[src/rtl/pc_sequencer.sv]
// pc_sequencer: fetch/vector/interrupt control FSM driving the ProgramCounter.
// Optional macro SEQ_WATCHDOG_EN adds an EXEC watchdog (wdog_fault, reload from reset vector).
module pc_sequencer #(
  parameter logic [7:0] RESET_VEC_ADDR = 8'h00,
  parameter logic [7:0] INT_VEC_ADDR   = 8'h01,
  parameter int         WDOG_CYCLES    = 16
) (
  input  logic       clk,
  input  logic       rst_n,
  input  logic       two_byte,
  input  logic       exec_done,
  input  logic       branch_taken,
  input  logic       rti,
  input  logic       halt,
  input  logic       irq,
  output logic       pc_write,
  output logic       pc_src,
  output logic       load_vector,
  output logic       addr_sel,
  output logic [7:0] vec_addr,
  output logic       ir_load,
  output logic       op2_load,
  output logic       int_ack,
  output logic       ie,
  output logic       wdog_fault
);

  typedef enum logic [2:0] {
    RST_VEC,
    FETCH,
    FETCH_OP2,
    EXEC,
    HALT,
    INT_SAVE,
    INT_VEC
  } state_t;

  state_t state, state_n;
  logic   ie_n;
  logic   irq_pend, pend_n;
  logic   take_int;
  logic   wd_exp;

`ifdef SEQ_WATCHDOG_EN
  logic [4:0] wcnt;

  always_ff @(posedge clk or negedge rst_n) begin
    if (!rst_n) begin
      wcnt <= '0;
    end else if (state != EXEC) begin
      wcnt <= '0;
    end else if (!exec_done) begin
      wcnt <= wcnt + 5'd1;
    end
  end

  assign wd_exp = (state == EXEC) && !exec_done &&
                  (wcnt == 5'(WDOG_CYCLES - 1));
`else
  assign wd_exp = 1'b0;
`endif

  always_ff @(posedge clk or negedge rst_n) begin
    if (!rst_n) begin
      state    <= RST_VEC;
      ie       <= 1'b0;
      irq_pend <= 1'b0;
    end else begin
      state    <= state_n;
      ie       <= ie_n;
      irq_pend <= pend_n;
    end
  end

  // rti re-enables interrupts in the same cycle it retires
  assign take_int = irq_pend || (irq && (ie || rti));

  always_comb begin
    state_n     = state;
    ie_n        = ie;
    pend_n      = irq_pend;
    pc_write    = 1'b0;
    pc_src      = 1'b0;
    load_vector = 1'b0;
    addr_sel    = 1'b0;
    vec_addr    = '0;
    ir_load     = 1'b0;
    op2_load    = 1'b0;
    int_ack     = 1'b0;
    wdog_fault  = 1'b0;
    if (irq && ie) pend_n = 1'b1;
    unique case (state)
      RST_VEC: begin
        addr_sel    = 1'b1;
        vec_addr    = RESET_VEC_ADDR;
        load_vector = 1'b1;
        pc_write    = 1'b1;
        state_n     = FETCH;
      end
      FETCH: begin
        ir_load  = 1'b1;
        pc_write = 1'b1;
        state_n  = two_byte ? FETCH_OP2 : EXEC;
      end
      FETCH_OP2: begin
        op2_load = 1'b1;
        pc_write = 1'b1;
        state_n  = EXEC;
      end
      EXEC: begin
        if (exec_done) begin
          if (branch_taken) begin
            pc_write = 1'b1;
            pc_src   = 1'b1;
          end
          if (rti) ie_n = 1'b1;
          if (take_int)  state_n = INT_SAVE;
          else if (halt) state_n = HALT;
          else           state_n = FETCH;
        end else if (wd_exp) begin
          wdog_fault = 1'b1;
          ie_n       = 1'b0;
          pend_n     = 1'b0;
          state_n    = RST_VEC;
        end
      end
      HALT: begin
        if (irq_pend) state_n = INT_SAVE;
      end
      INT_SAVE: begin
        int_ack = 1'b1;
        ie_n    = 1'b0;
        pend_n  = 1'b0;
        state_n = INT_VEC;
      end
      INT_VEC: begin
        addr_sel    = 1'b1;
        vec_addr    = INT_VEC_ADDR;
        load_vector = 1'b1;
        pc_write    = 1'b1;
        state_n     = FETCH;
      end
      default: state_n = RST_VEC;
    endcase
    // reset forces every output low even though the state is RST_VEC
    if (!rst_n) begin
      pc_write    = 1'b0;
      pc_src      = 1'b0;
      load_vector = 1'b0;
      addr_sel    = 1'b0;
      vec_addr    = '0;
      ir_load     = 1'b0;
      op2_load    = 1'b0;
      int_ack     = 1'b0;
      wdog_fault  = 1'b0;
    end
  end

endmodule

[config.mk]
export PLATFORM = ihp-sg13g2
export DESIGN_NAME = pc_sequencer
export DESIGN_NICKNAME = d
export VERILOG_FILES = /design/src/rtl/pc_sequencer.sv
export SDC_FILE = /design/constraint.sdc
export NUM_CORES = 1
export LEC_CHECK = 0
export BUFFER_PORTS_ARGS = -buffer_cell sg13g2_buf_2
export CAP_MARGIN = 20
export CORE_AREA = 24 24 87 90
export DETAILED_ROUTE_END_ITERATION = 12
export DIE_AREA = 0 0 111 114
export GPL_TIMING_DRIVEN = 0
export PLACE_DENSITY = 0.33
export SLEW_MARGIN = 20
export SYNTH_ARGS = -nofsm -noshare
export SYNTH_HDL_FRONTEND = slang
export SYNTH_SLANG_ARGS = --single-unit
[constraint.sdc]
create_clock -name clk -period 0.9 [get_ports clk]
set_input_delay 0.09 -clock clk [delete_from_list [all_inputs] [get_ports clk]]
set_output_delay 0.09 -clock clk [all_outputs]
set_load 0.005 [all_outputs]
# Word-level counts from Yosys, hierarchy flattened

Index checks and enable logic that the tools add are counted.
W data, S select, Z words.

Reduce and logical (&&, ||, !) cells: 11
Eq/ne operators: 9
Multiplexer cells: 27

Operator list:

| operator             | number |
|---|---|
| $mux W1              | 19 |
| $pmux W3 S6          | 1 |
| $mux W3              | 4 |
| $eq A3 B3 Y1 const B | 3 |
| $mux W8              | 1 |
| $eq A3 B2 Y1 const B | 2 |
| $ne A2 B2 Y1 const B | 3 |
| $pmux W1 S2          | 2 |
| $reduce_bool A2 Y1   | 2 |
| $reduce_or A4 Y1     | 1 |
| $eq A3 B1 Y1 const B | 1 |
| $logic_not A3 Y1     | 1 |
| $reduce_and A3 Y1    | 1 |
| $logic_and A1 B1 Y1  | 2 |
| $logic_or A1 B1 Y1   | 2 |
| $reduce_and A2 Y1    | 1 |
| $reduce_or A2 Y1     | 1 |

Register bits after elaboration: 5
Output and inout bits: 17
Input bits: 8
Logic and storage cells: 50

# Longest topological paths before layout

Gate-level depths: netlist of the first run.

Word-level depth: 6
Depth in mapped cells: 4
Depth with buffers taken out: 3

# Worst setup path after synthesis of the first run

No wires, ideal clock.

Kind: register to register
Start point: register state[0]
End point: register state[0]
Path slack: 0.241 ns
Setup time: 0.136 ns
Arrival time: 0.523 ns
Buffers on the path: 0
Cell stages (with the launch flop): 4
Cell sequence: dfrbpq_1 -> and2_2 -> and3_1 -> a221oi_1

Word-level cells in the longest chain between the ends: 3

Ends and longest elaborated chain:

| element                                                    | RTL line | text |
|---|---|---|
| start, declared                                            | 38       | `state_t state, state_n;` |
| start signal, assigned                                     | 69       | `state <= state_n;` |
| $eq A3 B3 Y1 (tied with other cells)                       | 92       | `unique case (state)` |
| $reduce_or A2 Y1 (no line) or $ne A2 B2 Y1 (tied branches) | --       |  |
| $pmux W3 S6 or $reduce_and A2 Y1 (tied branches)           | --       |  |

Several ways; a longest one is shown, not always the timed one.
A chain may end at the register's enable or synchronous reset.

# Worst setup path after layout of the first run

Start point: register state[1]
End point: output port pc_src

Word-level cells in the longest chain between the ends: 3

Ends and longest elaborated chain:

| element       | RTL line | text |
|---|---|---|
| $eq A3 B2 Y1  | 92       |  |
| $mux W1       | 92       |  |
| $mux W1       | 146      | `if (!rst_n) begin` |
| end, declared | 17       | `output logic pc_src,` |

Every way passes these cells.

==> out/metrics.cfg, run 1 <==
[critical_path]
endpoint_kind=output pin
arrival_ps=780
reg2reg_depth=4
required_ps=810
reg2reg_to=state[0]
startpoint=state[1]
reg2reg_slack_ps=100
cp-start-kind=flip-flop
worst-path-max-fanout=8
rr_startpoint=state[0]
path_class=reg -> out

[synth]
syn-cell-area_sq_um=655
synth_cell_types=17
synthCells=53
syn_area_per_cell_sq_um=12.4
yosysTopAreaCell=dfrbpq_1
yosysWarnings=1
yosysSeqAreaShare_pct=37.4
synth.top_cell.area_share_pct=37.4
ys_ff_latch=5
synthTopCellsByArea=dfrbpq_1 (37%), buf_1 (10%), a21oi_1 (9.7%), o21ai_1 (6.9%), nand2_1 (6.6%)

[cts]
cts_root_buffer=buf_2
clk_latency_ps=140
path_clk_slew_ps=40
cts_tree=done
htreeDepth=1
cts_sinks=5
cts.path.max_buffers=2
cts_buffers=3

[floorplanning]
dieArea_sq_um=12700
coreArea_sq_um=3800
ioPinCount=25
nWellTaps=0
die_x_um=111
rows=16
die_h_um=114
initial_utilization_pct=17.2

[route]
drc=0
antenna_left=0
routed_wl_um=1980
dr.pass1.iters=2
wire_per_inst_um=22.3
vias=407
initialDrtViolationCount=35
vias_per_cell=4.57

[hold_path]
hold_class=in -> async

[timing]
period_share_pct=96.7
hold_viol_final=0
final-setup-viol-count=0
tightest_slew_ps=213
drv_slew=0
skew_ps=6.05
relSlewSlack_pct=91.5
rsz0062_at_grt=yes
timing.fmax_mhz=1150
min_period_ps=870
drv_fanout=0

[finish]
finalNonFillerCells=89
nets=98
syn_to_final_growth_pct=53.5
drive_gt1_share_pct=36.0
layout_common_cells=buf_2 (19), buf_1 (16), tielo (8)
post-route-util_pct=26.4
final_common_cell=buf_2
diodes=0

[placement]
dp_hpwl_um=1640
io_buffers=16
dpl.cell_count=78
gp_congestion=0.495

[pwr]
p_per_area_nw_per_um2=1100
irDropWorstVdd_v=0.00617
leakagePower_uw=0.177

[grt]
grt_use_total_pct=2.28
grt_max_degree=9
grt_overflow=0
grt_first_pass_wirelength_um=2960
antenna_found_initial=0
grt_pass1_vias=425

[job]
maxCapViolations=0

[run_status]
outcome=finished clean

synth_stat cells (all sizes together):
cell type and number:
nand2b 1, nor3 4, inv 4, o21ai 5, and3 1, and4 1
buf 9, nor2 2, a21oi 7, nor2b 4, dfrbpq 5, and2 2
a221oi 1, tielo 1, nand2 6
worst max path at each step:
stage                             end
after floorplan              state[0]
after global placement    load_vector
after detailed placement  load_vector
after CTS                      pc_src
after global routing           pc_src
final                          pc_src
registers in the layout, summed over array words and instances (netlist names):
signal,count
state,3
irq_pend,1
ie,1
per-layer routing:
layer	share of wire (%)	wire length [um]	GRT usage [%]
Metal2	52	1030	5.59
Metal3	47	936	3.75
Metal4	0.81	16	0
Metal5	0	0	0
metrics by stage:
step                      setup slack [ps]  setup TNS, ps  power [uW]  hold WS [ps]  cell area, sq um
after floorplan                        241              0         683           187               706
after global placement                62.8              0         841           300               851
after detailed placement             -6.73          -6.73         839           259               865
after CTS                            -2.57          -2.57        1050           106               934
after global routing                 -23.3          -23.3        1200           100              1010
final                                 29.8              0        1110           107              1010
area by class of cell:
cell class	instances	area (sq um)
Fill cell	280	2800
Clock buffer	3	27.2
Sequential cell	5	250
Buffer	8	58.1
Tie cell	8	58.1
Clock inverter	1	5.44
Timing Repair Buffer	26	250
Inverter	4	25.4
Multi-Input combinational cell	34	330
power by group:
group / switching (uW) / internal, uW / total, uW
sequential: 68.1 / 421 / 489
clock: 56.3 / 68.6 / 125
combinational: 228 / 263 / 491
cell families after synthesis:
logic type	count (synthesis)	synth area share, %
buf+inv	13	13.3
flops	5	37.4
simple gates	21	29.4
other cells	1	1.11
compound gates	13	18.8
worst max-delay path, cell delays in order (launching register included):
cell	delay, ps
dfrbpq_2	190
buf_8	80
nor2b_2	100
and4_2	190
buf_8	80
repair_timing:
action	CTS	global route
pin swaps	0	3
gates resized for setup	6	6
hold buffers	0	0
hold endpoints to repair	0	0
endpoints found under the setup margin	5	7
setup buffers	2	6
Note: power is estimated with default switching activity, not from simulation.
==> run 2: changes to the inputs <==
--- a/config.mk
+++ b/config.mk
@@ -7,11 +7,13 @@
 export LEC_CHECK = 0
 export BUFFER_PORTS_ARGS = -buffer_cell sg13g2_buf_2
 export CAP_MARGIN = 20
+export CELL_PAD_IN_SITES_DETAIL_PLACEMENT = 2
+export CELL_PAD_IN_SITES_GLOBAL_PLACEMENT = 2
 export CORE_AREA = 24 24 87 90
 export DETAILED_ROUTE_END_ITERATION = 12
 export DIE_AREA = 0 0 111 114
 export GPL_TIMING_DRIVEN = 0
-export PLACE_DENSITY = 0.33
+export PLACE_DENSITY = 0.56
 export SLEW_MARGIN = 20
 export SYNTH_ARGS = -nofsm -noshare
 export SYNTH_HDL_FRONTEND = slang
==> constraint.sdc (replaced) <==
create_clock -name clk -period 1 [get_ports clk]
set_input_delay 0.1 -clock clk [delete_from_list [all_inputs] [get_ports clk]]
set_output_delay 0.1 -clock clk [all_outputs]
set_load 0.005 [all_outputs]
==> run 2 against run 1 <==
  * Die area is the same
  * Clock-buffer cell count unchanged
  * Largest power group is now sequential cells
  * Critical path depth stayed put
  * Cell count is 6.7% lower
  * Global-route usage rose by 0.16 points
  * Critical endpoint unchanged
  * Clock power fell by 9.6%
  * Worst setup slack better by 47 ps
  * First-iteration DRC count is 49% lower
  * Final area decreased by 6.5%
  * Non-clock buffer count down 6
==> out/metrics.cfg, run 2 (synthesis gave the netlist of run 1 again) <==
[floorplanning]
dieArea_sq_um=12700  ; unchanged
die_x_um=111  ; unchanged
die_h_um=114  ; unchanged
ioPinCount=25  ; unchanged
rows=16  ; unchanged
nWellTaps=0  ; unchanged
coreArea_sq_um=3800  ; unchanged
initial_utilization_pct=17.2  ; unchanged

[cts]
cts_sinks=5  ; unchanged
htreeDepth=1  ; unchanged
cts_buffers=3  ; unchanged
path_clk_slew_ps=40  ; about the same
cts_tree=done  ; unchanged
clk_latency_ps=140  ; about the same
cts.path.max_buffers=2  ; unchanged
cts_root_buffer=buf_2  ; unchanged

[finish]
final_common_cell=buf_2  ; unchanged
drive_gt1_share_pct=33.7  ; was 36.0%
multiInputGateArea_sq_um=330  ; unchanged
regArea_sq_um=249  ; was 250 sq um
largest_reg_flops=3  ; unchanged
post-route-util_pct=24.7  ; was 26.4%
layout_common_cells=buf_2 (19), buf_1 (11), tielo (8)  ; was buf_2 (19), buf_1 (16), tielo (8)
syn_to_final_growth_pct=43.5  ; was 53.5%
nets=92  ; was 98
top_register=state  ; unchanged
reg.largest.list=state x3, ie x1, irq_pend x1  ; unchanged
nFillCells=299  ; was 280
diodes=0  ; unchanged

[critical_path]
reg2reg_to=state[2]  ; was state[0]
endpoint_kind=output pin  ; unchanged
path_depth=4  ; unchanged
required_ps=900  ; was 810 ps
worst-path-buf-inv=2  ; unchanged
critPathMaxStageDelay_ps=200  ; was 190 ps
path_cells=buf_8, nor2b_2, and4_2, buf_2  ; was buf_8, nor2b_2, and4_2, buf_8
rr_startpoint=state[1]  ; was state[0]
reg2reg_slack_ps=270  ; was 100 ps
path_class=reg -> out  ; unchanged
reg2reg_depth=5  ; was 4
crit_family=simple AND/OR/NAND/NOR gates  ; unchanged
arrival_ps=820  ; was 780 ps
crit_slowest_cell=dfrbpq_2  ; unchanged
worst-path-max-fanout=8  ; unchanged
cp-start-kind=flip-flop  ; unchanged

[route]
dr.pass1.iters=3  ; was 2
antenna_left=0  ; unchanged
drc=0  ; unchanged
initialDrtViolationCount=18  ; was 35
vias=397  ; was 407
wire_per_inst_um=25.2  ; was 22.3 um
vias_per_cell=4.78  ; was 4.57
routed_wl_um=2090  ; was 1980 um

[pwr]
p_per_area_nw_per_um2=998  ; was 1100 nW/um^2
irDropWorstVdd_v=0.00413  ; was 0.00617 V
leakagePower_uw=0.178  ; was 0.177 uW

[run_status]
outcome=finished clean  ; unchanged

[timing]
rsz0062_at_grt=no  ; was yes
hold_viol_final=0  ; unchanged
tightest_slew_ps=203  ; was 213 ps
drv_slew=0  ; unchanged
drv_fanout=0  ; unchanged
skew_ps=1.65  ; was 6.05 ps
period_share_pct=92.3
relSlewSlack_pct=91.9  ; was 91.5%
min_period_ps=923
final-setup-viol-count=0  ; unchanged
timing.fmax_mhz=1080
setup_tns_ps=0  ; unchanged

[placement]
io_buffers=16  ; unchanged
dp_hpwl_um=1790  ; was 1640 um
gp_congestion=0.494  ; was 0.495

[job]
maxCapViolations=0  ; unchanged

[grt]
grt_max_degree=9  ; unchanged
antenna_found_initial=0  ; unchanged
grt_pass1_vias=458  ; was 425
grt_overflow=0  ; unchanged
grt_first_pass_wirelength_um=3180  ; was 2960 um
grt_use_total_pct=2.43  ; was 2.28%

[hold_path]
hold_class=in -> async  ; unchanged

-- run 2: changes by cell type in the layout (fill, tap and decap cells not counted) --
| cell | previous run | this run |
|---|---|---|
| dfrbpq_2 | 3 | 2 |
| inv_2 | 2 | 0 |
| buf_8 | 2 | 1 |
| inv_1 | 3 | 5 |
| dfrbpq_1 | 2 | 3 |
| buf_1 | 16 | 11 |
-- run 2: worst max path at each step --
stage                         from  slack (ps)           to
final                     state[1]          80       pc_src
after global routing      state[2]          10     pc_write
after CTS                 state[1]           8       pc_src
after detailed placement     rst_n          70  load_vector
after global placement    state[0]         110  load_vector
after floorplan           state[0]         340  load_vector
-- run 2: final cells by class --
class	instances	share of cell area, %
Buffer	9	6.95
Clock buffer	3	2.90
Clock inverter	1	0.579
Inverter	4	2.32
Multi-Input combinational cell	34	35.1
Sequential cell	5	26.4
Tie cell	8	6.18
Timing Repair Buffer	19	19.5
-- run 2: worst reg2reg max path: cells and delay by family (launching register included) --
| kind | cells | stage delay, ps |
|---|---|---|
| flops | 1 | 200 |
| buf+inv | 2 | 170 |
| simple gates | 1 | 120 |
| compound gates | 2 | 120 |
-- run 2: power by group --
part / internal, uW / switching [uW]
Sequential: 376 / 60.2
Clock: 61.8 / 51.2
Combinational: 190 / 199
-- run 2: what timing repair did --
action                                 CTS  global route
resized for setup                        2             6
pin swaps                                0             0
setup buffers                            0             1
setup endpoints to repair                3             5
hold buffers                             0             0
endpoints found under the hold margin    0             0
-- run 2: per-stage QoR --
stage	worst slack, ps	instance area (sq um)	hold slack (ps)	total power (uW)	instances
6_report	77.3	940	125	938	83
3_5_place_dp	69.2	865	272	762	78
2_1_floorplan	338	706	197	615	60
4_1_cts	8.50	907	118	888	82
5_1_grt	12.7	940	114	1020	83
3_3_place_gp	110	851	299	755	76
-- run 2: metal layers --
layer / wire [um] / track usage, % / vias to the layer above
Metal1: - / - / 224
Metal2: 1070 / 5.94 / 173
Metal3: 1020 / 4.04 / 0
Metal4: 0 / 0 / 0
Metal5: 0 / 0 / -
==> run 3: changes to the inputs <==
--- a/config.mk
+++ b/config.mk
@@ -7,13 +7,12 @@
 export LEC_CHECK = 0
 export BUFFER_PORTS_ARGS = -buffer_cell sg13g2_buf_2
 export CAP_MARGIN = 20
-export CELL_PAD_IN_SITES_DETAIL_PLACEMENT = 2
-export CELL_PAD_IN_SITES_GLOBAL_PLACEMENT = 2
 export CORE_AREA = 24 24 87 90
 export DETAILED_ROUTE_END_ITERATION = 12
 export DIE_AREA = 0 0 111 114
 export GPL_TIMING_DRIVEN = 0
-export PLACE_DENSITY = 0.56
+export MAX_ROUTING_LAYER = Metal4
+export PLACE_DENSITY = 0.33
 export SLEW_MARGIN = 20
 export SYNTH_ARGS = -nofsm -noshare
 export SYNTH_HDL_FRONTEND = slang
==> run 3 against run 2 <==
  * Final area fell by 0.39%
  * Worst setup slack improved by 14 ps
  * Sequential cell count did not move
  * Sequential power fell by 1%
  * Clock power barely moved
  * Maximum frequency rose by 1.5%
  * Register-to-register slack got worse by 70 ps
  * First-iteration DRC count rose by 120%
  * Combinational power fell by 2%
  * Clock-buffer cell count did not move
  * Die area did not move
  * Largest power group unchanged
==> out/metrics.cfg, run 3 (synthesis gave the netlist of run 1 again) <==
[run_status]
outcome=finished clean  ; unchanged

[grt]
grt_use_total_pct=3.16  ; was 2.43%
antenna_found_initial=0  ; unchanged
metal4_usage_pct=0  ; unchanged
metal2_usage_pct=5.48  ; was 5.94%
metal3_usage_pct=3.78  ; was 4.04%
grt_pass1_vias=430  ; was 458
grt_first_pass_wirelength_um=2940  ; was 3180 um
grt_max_degree=9  ; unchanged
grt_busiest_layer=Metal2  ; unchanged
grt_overflow=0  ; unchanged

[timing]
drv_slew=0  ; unchanged
final-setup-viol-count=0  ; unchanged
drv_fanout=0  ; unchanged
rsz0062_at_grt=no  ; unchanged
timing.fmax_mhz=1100  ; was 1080 MHz
min_period_ps=909  ; was 923 ps
worst_hold_slack_ps=121  ; was 125 ps
hold_viol_final=0  ; unchanged
skew_ps=4.35  ; was 1.65 ps
setup_tns_ps=0  ; unchanged
tightest_slew_ps=212  ; was 203 ps
relSlewSlack_pct=91.6  ; was 91.9%
period_share_pct=90.9  ; was 92.3%
fin_ws_ps=90.8  ; was 77.3 ps

[finish]
reg.largest.list=state x3, ie x1, irq_pend x1  ; unchanged
syn_to_final_growth_pct=42.9  ; was 43.5%
stdcell_area_sq_um=936  ; was 940 sq um
top_register=state  ; unchanged
layout_common_cells=buf_2 (20), buf_1 (10), tielo (8)  ; was buf_2 (19), buf_1 (11), tielo (8)
final_common_cell=buf_2  ; unchanged
largest_reg_flops=3  ; unchanged
regArea_sq_um=247  ; was 249 sq um
multiInputGateArea_sq_um=327  ; was 330 sq um
nets=92  ; unchanged
nFillCells=284  ; was 299
diodes=0  ; unchanged
drive_gt1_share_pct=32.5  ; was 33.7%

[critical_path]
arrival_ps=810  ; was 820 ps
cp-start-kind=flip-flop  ; unchanged
reg2reg_slack_ps=200  ; was 270 ps
worst-path-max-fanout=8  ; unchanged
path_cells=buf_8, nor2b_2, and4_2, buf_2  ; unchanged
required_ps=900  ; about the same
endpoint_kind=output pin  ; unchanged
worst-path-buf-inv=2  ; unchanged
path_depth=4  ; unchanged
crit_slowest_cell=dfrbpq_1  ; was dfrbpq_2
critPathMaxStageDelay_ps=210  ; was 200 ps
path_class=reg -> out  ; unchanged
crit_family=simple AND/OR/NAND/NOR gates  ; unchanged
reg2reg_depth=6  ; was 5

[pwr]
p_per_area_nw_per_um2=987  ; was 998 nW/um^2
irDropWorstVdd_v=0.00195  ; was 0.00413 V
leakagePower_uw=0.180  ; was 0.178 uW

[route]
drc=0  ; unchanged
initialDrtViolationCount=39  ; was 18
dr.pass1.iters=3  ; unchanged
routed_wl_um=1950  ; was 2090 um
vias=386  ; was 397
antenna_left=0  ; unchanged
wire_per_inst_um=23.5  ; was 25.2 um
vias_per_cell=4.65  ; was 4.78

[cts]
cts_tree=done  ; unchanged
clk_latency_ps=140  ; about the same
cts_buffers=3  ; unchanged
path_clk_slew_ps=40  ; about the same
cts_root_buffer=buf_2  ; unchanged
cts_sinks=5  ; unchanged
cts.path.max_buffers=2  ; unchanged
htreeDepth=1  ; unchanged

[hold_path]
hold_class=in -> async  ; unchanged

[floorplanning]
rows=16  ; unchanged
dieArea_sq_um=12700  ; unchanged
nWellTaps=0  ; unchanged
die_x_um=111  ; unchanged
coreArea_sq_um=3800  ; unchanged
die_h_um=114  ; unchanged
ioPinCount=25  ; unchanged
initial_utilization_pct=17.2  ; unchanged

[job]
maxCapViolations=0  ; unchanged

[placement]
gp_congestion=0.614  ; was 0.494
dp_hpwl_um=1640  ; was 1790 um
dpl-instance-area_sq_um=865  ; unchanged
pre_cts_ws_ps=73.3  ; was 69.2 ps
io_buffers=16  ; unchanged

==> run 3: cell count changes in the layout (fill, tap and decap cells not counted) <==
cell and delta:
dfrbpq_2 -1, nor2b_1 +1, buf_2 +1, dfrbpq_1 +1, buf_1 -1, nor2b_2 -1
==> run 3: where the power goes <==
part	switching [uW]	internal [uW]
clock network	48.0	61.7
logic	189	194
registers	58.5	372
==> run 3: through the flow <==
| stage | cells | total power, uW | utilization, % |
|---|---|---|---|
| floorplan | 60 | 615 | - |
| global placement | 76 | 756 | 22.4 |
| detailed placement | 78 | 755 | 22.8 |
| CTS | 82 | 893 | 24.0 |
| global route | 83 | 1000 | 24.6 |
| finish | 83 | 924 | 24.6 |
==> run 3: layout make-up <==
type,count,share of cell area [%]
plain buffers,8,6.20
inverters,4,2.33
repair buffers,20,20.5
flip-flops and latches,5,26.4
clock buffers,3,2.91
multi-input cells,34,34.9
clock inverters,1,0.581
tie cells,8,6.20
==> run 3: final timing paths <==
path	start	endpoint
setup / recovery	state[1]	pc_src
hold / removal	rst_n	state[2]
setup reg to reg	state[1]	state[2]
hold reg to reg	irq_pend	irq_pend
max in group asynchronous	rst_n	state[1]
min in group clk	irq	irq_pend
==> run 3: what timing repair did <==
action                     in CTS  in global routing
gates resized for setup         3                  3
setup endpoints to repair       2                  3
cloned                          0                  0
hold buffers                    0                  0
setup buffers                   0                  2
==> run 3: layer usage <==
layer | routed length, um | part of all wire, %
Metal2 | 1010 | 52
Metal3 | 931 | 48
Metal4 | 12 | 0.61
Metal5 | 0 | 0
==> run 3: worst reg2reg max path: cells and delay by family, from the launching register on <==
family / cells / stage delay, ps
buffers and inverters: 3 / 250
flip-flops: 1 / 210
AO/OA/AOI/OAI: 2 / 120
AND/OR/NAND/NOR: 1 / 100
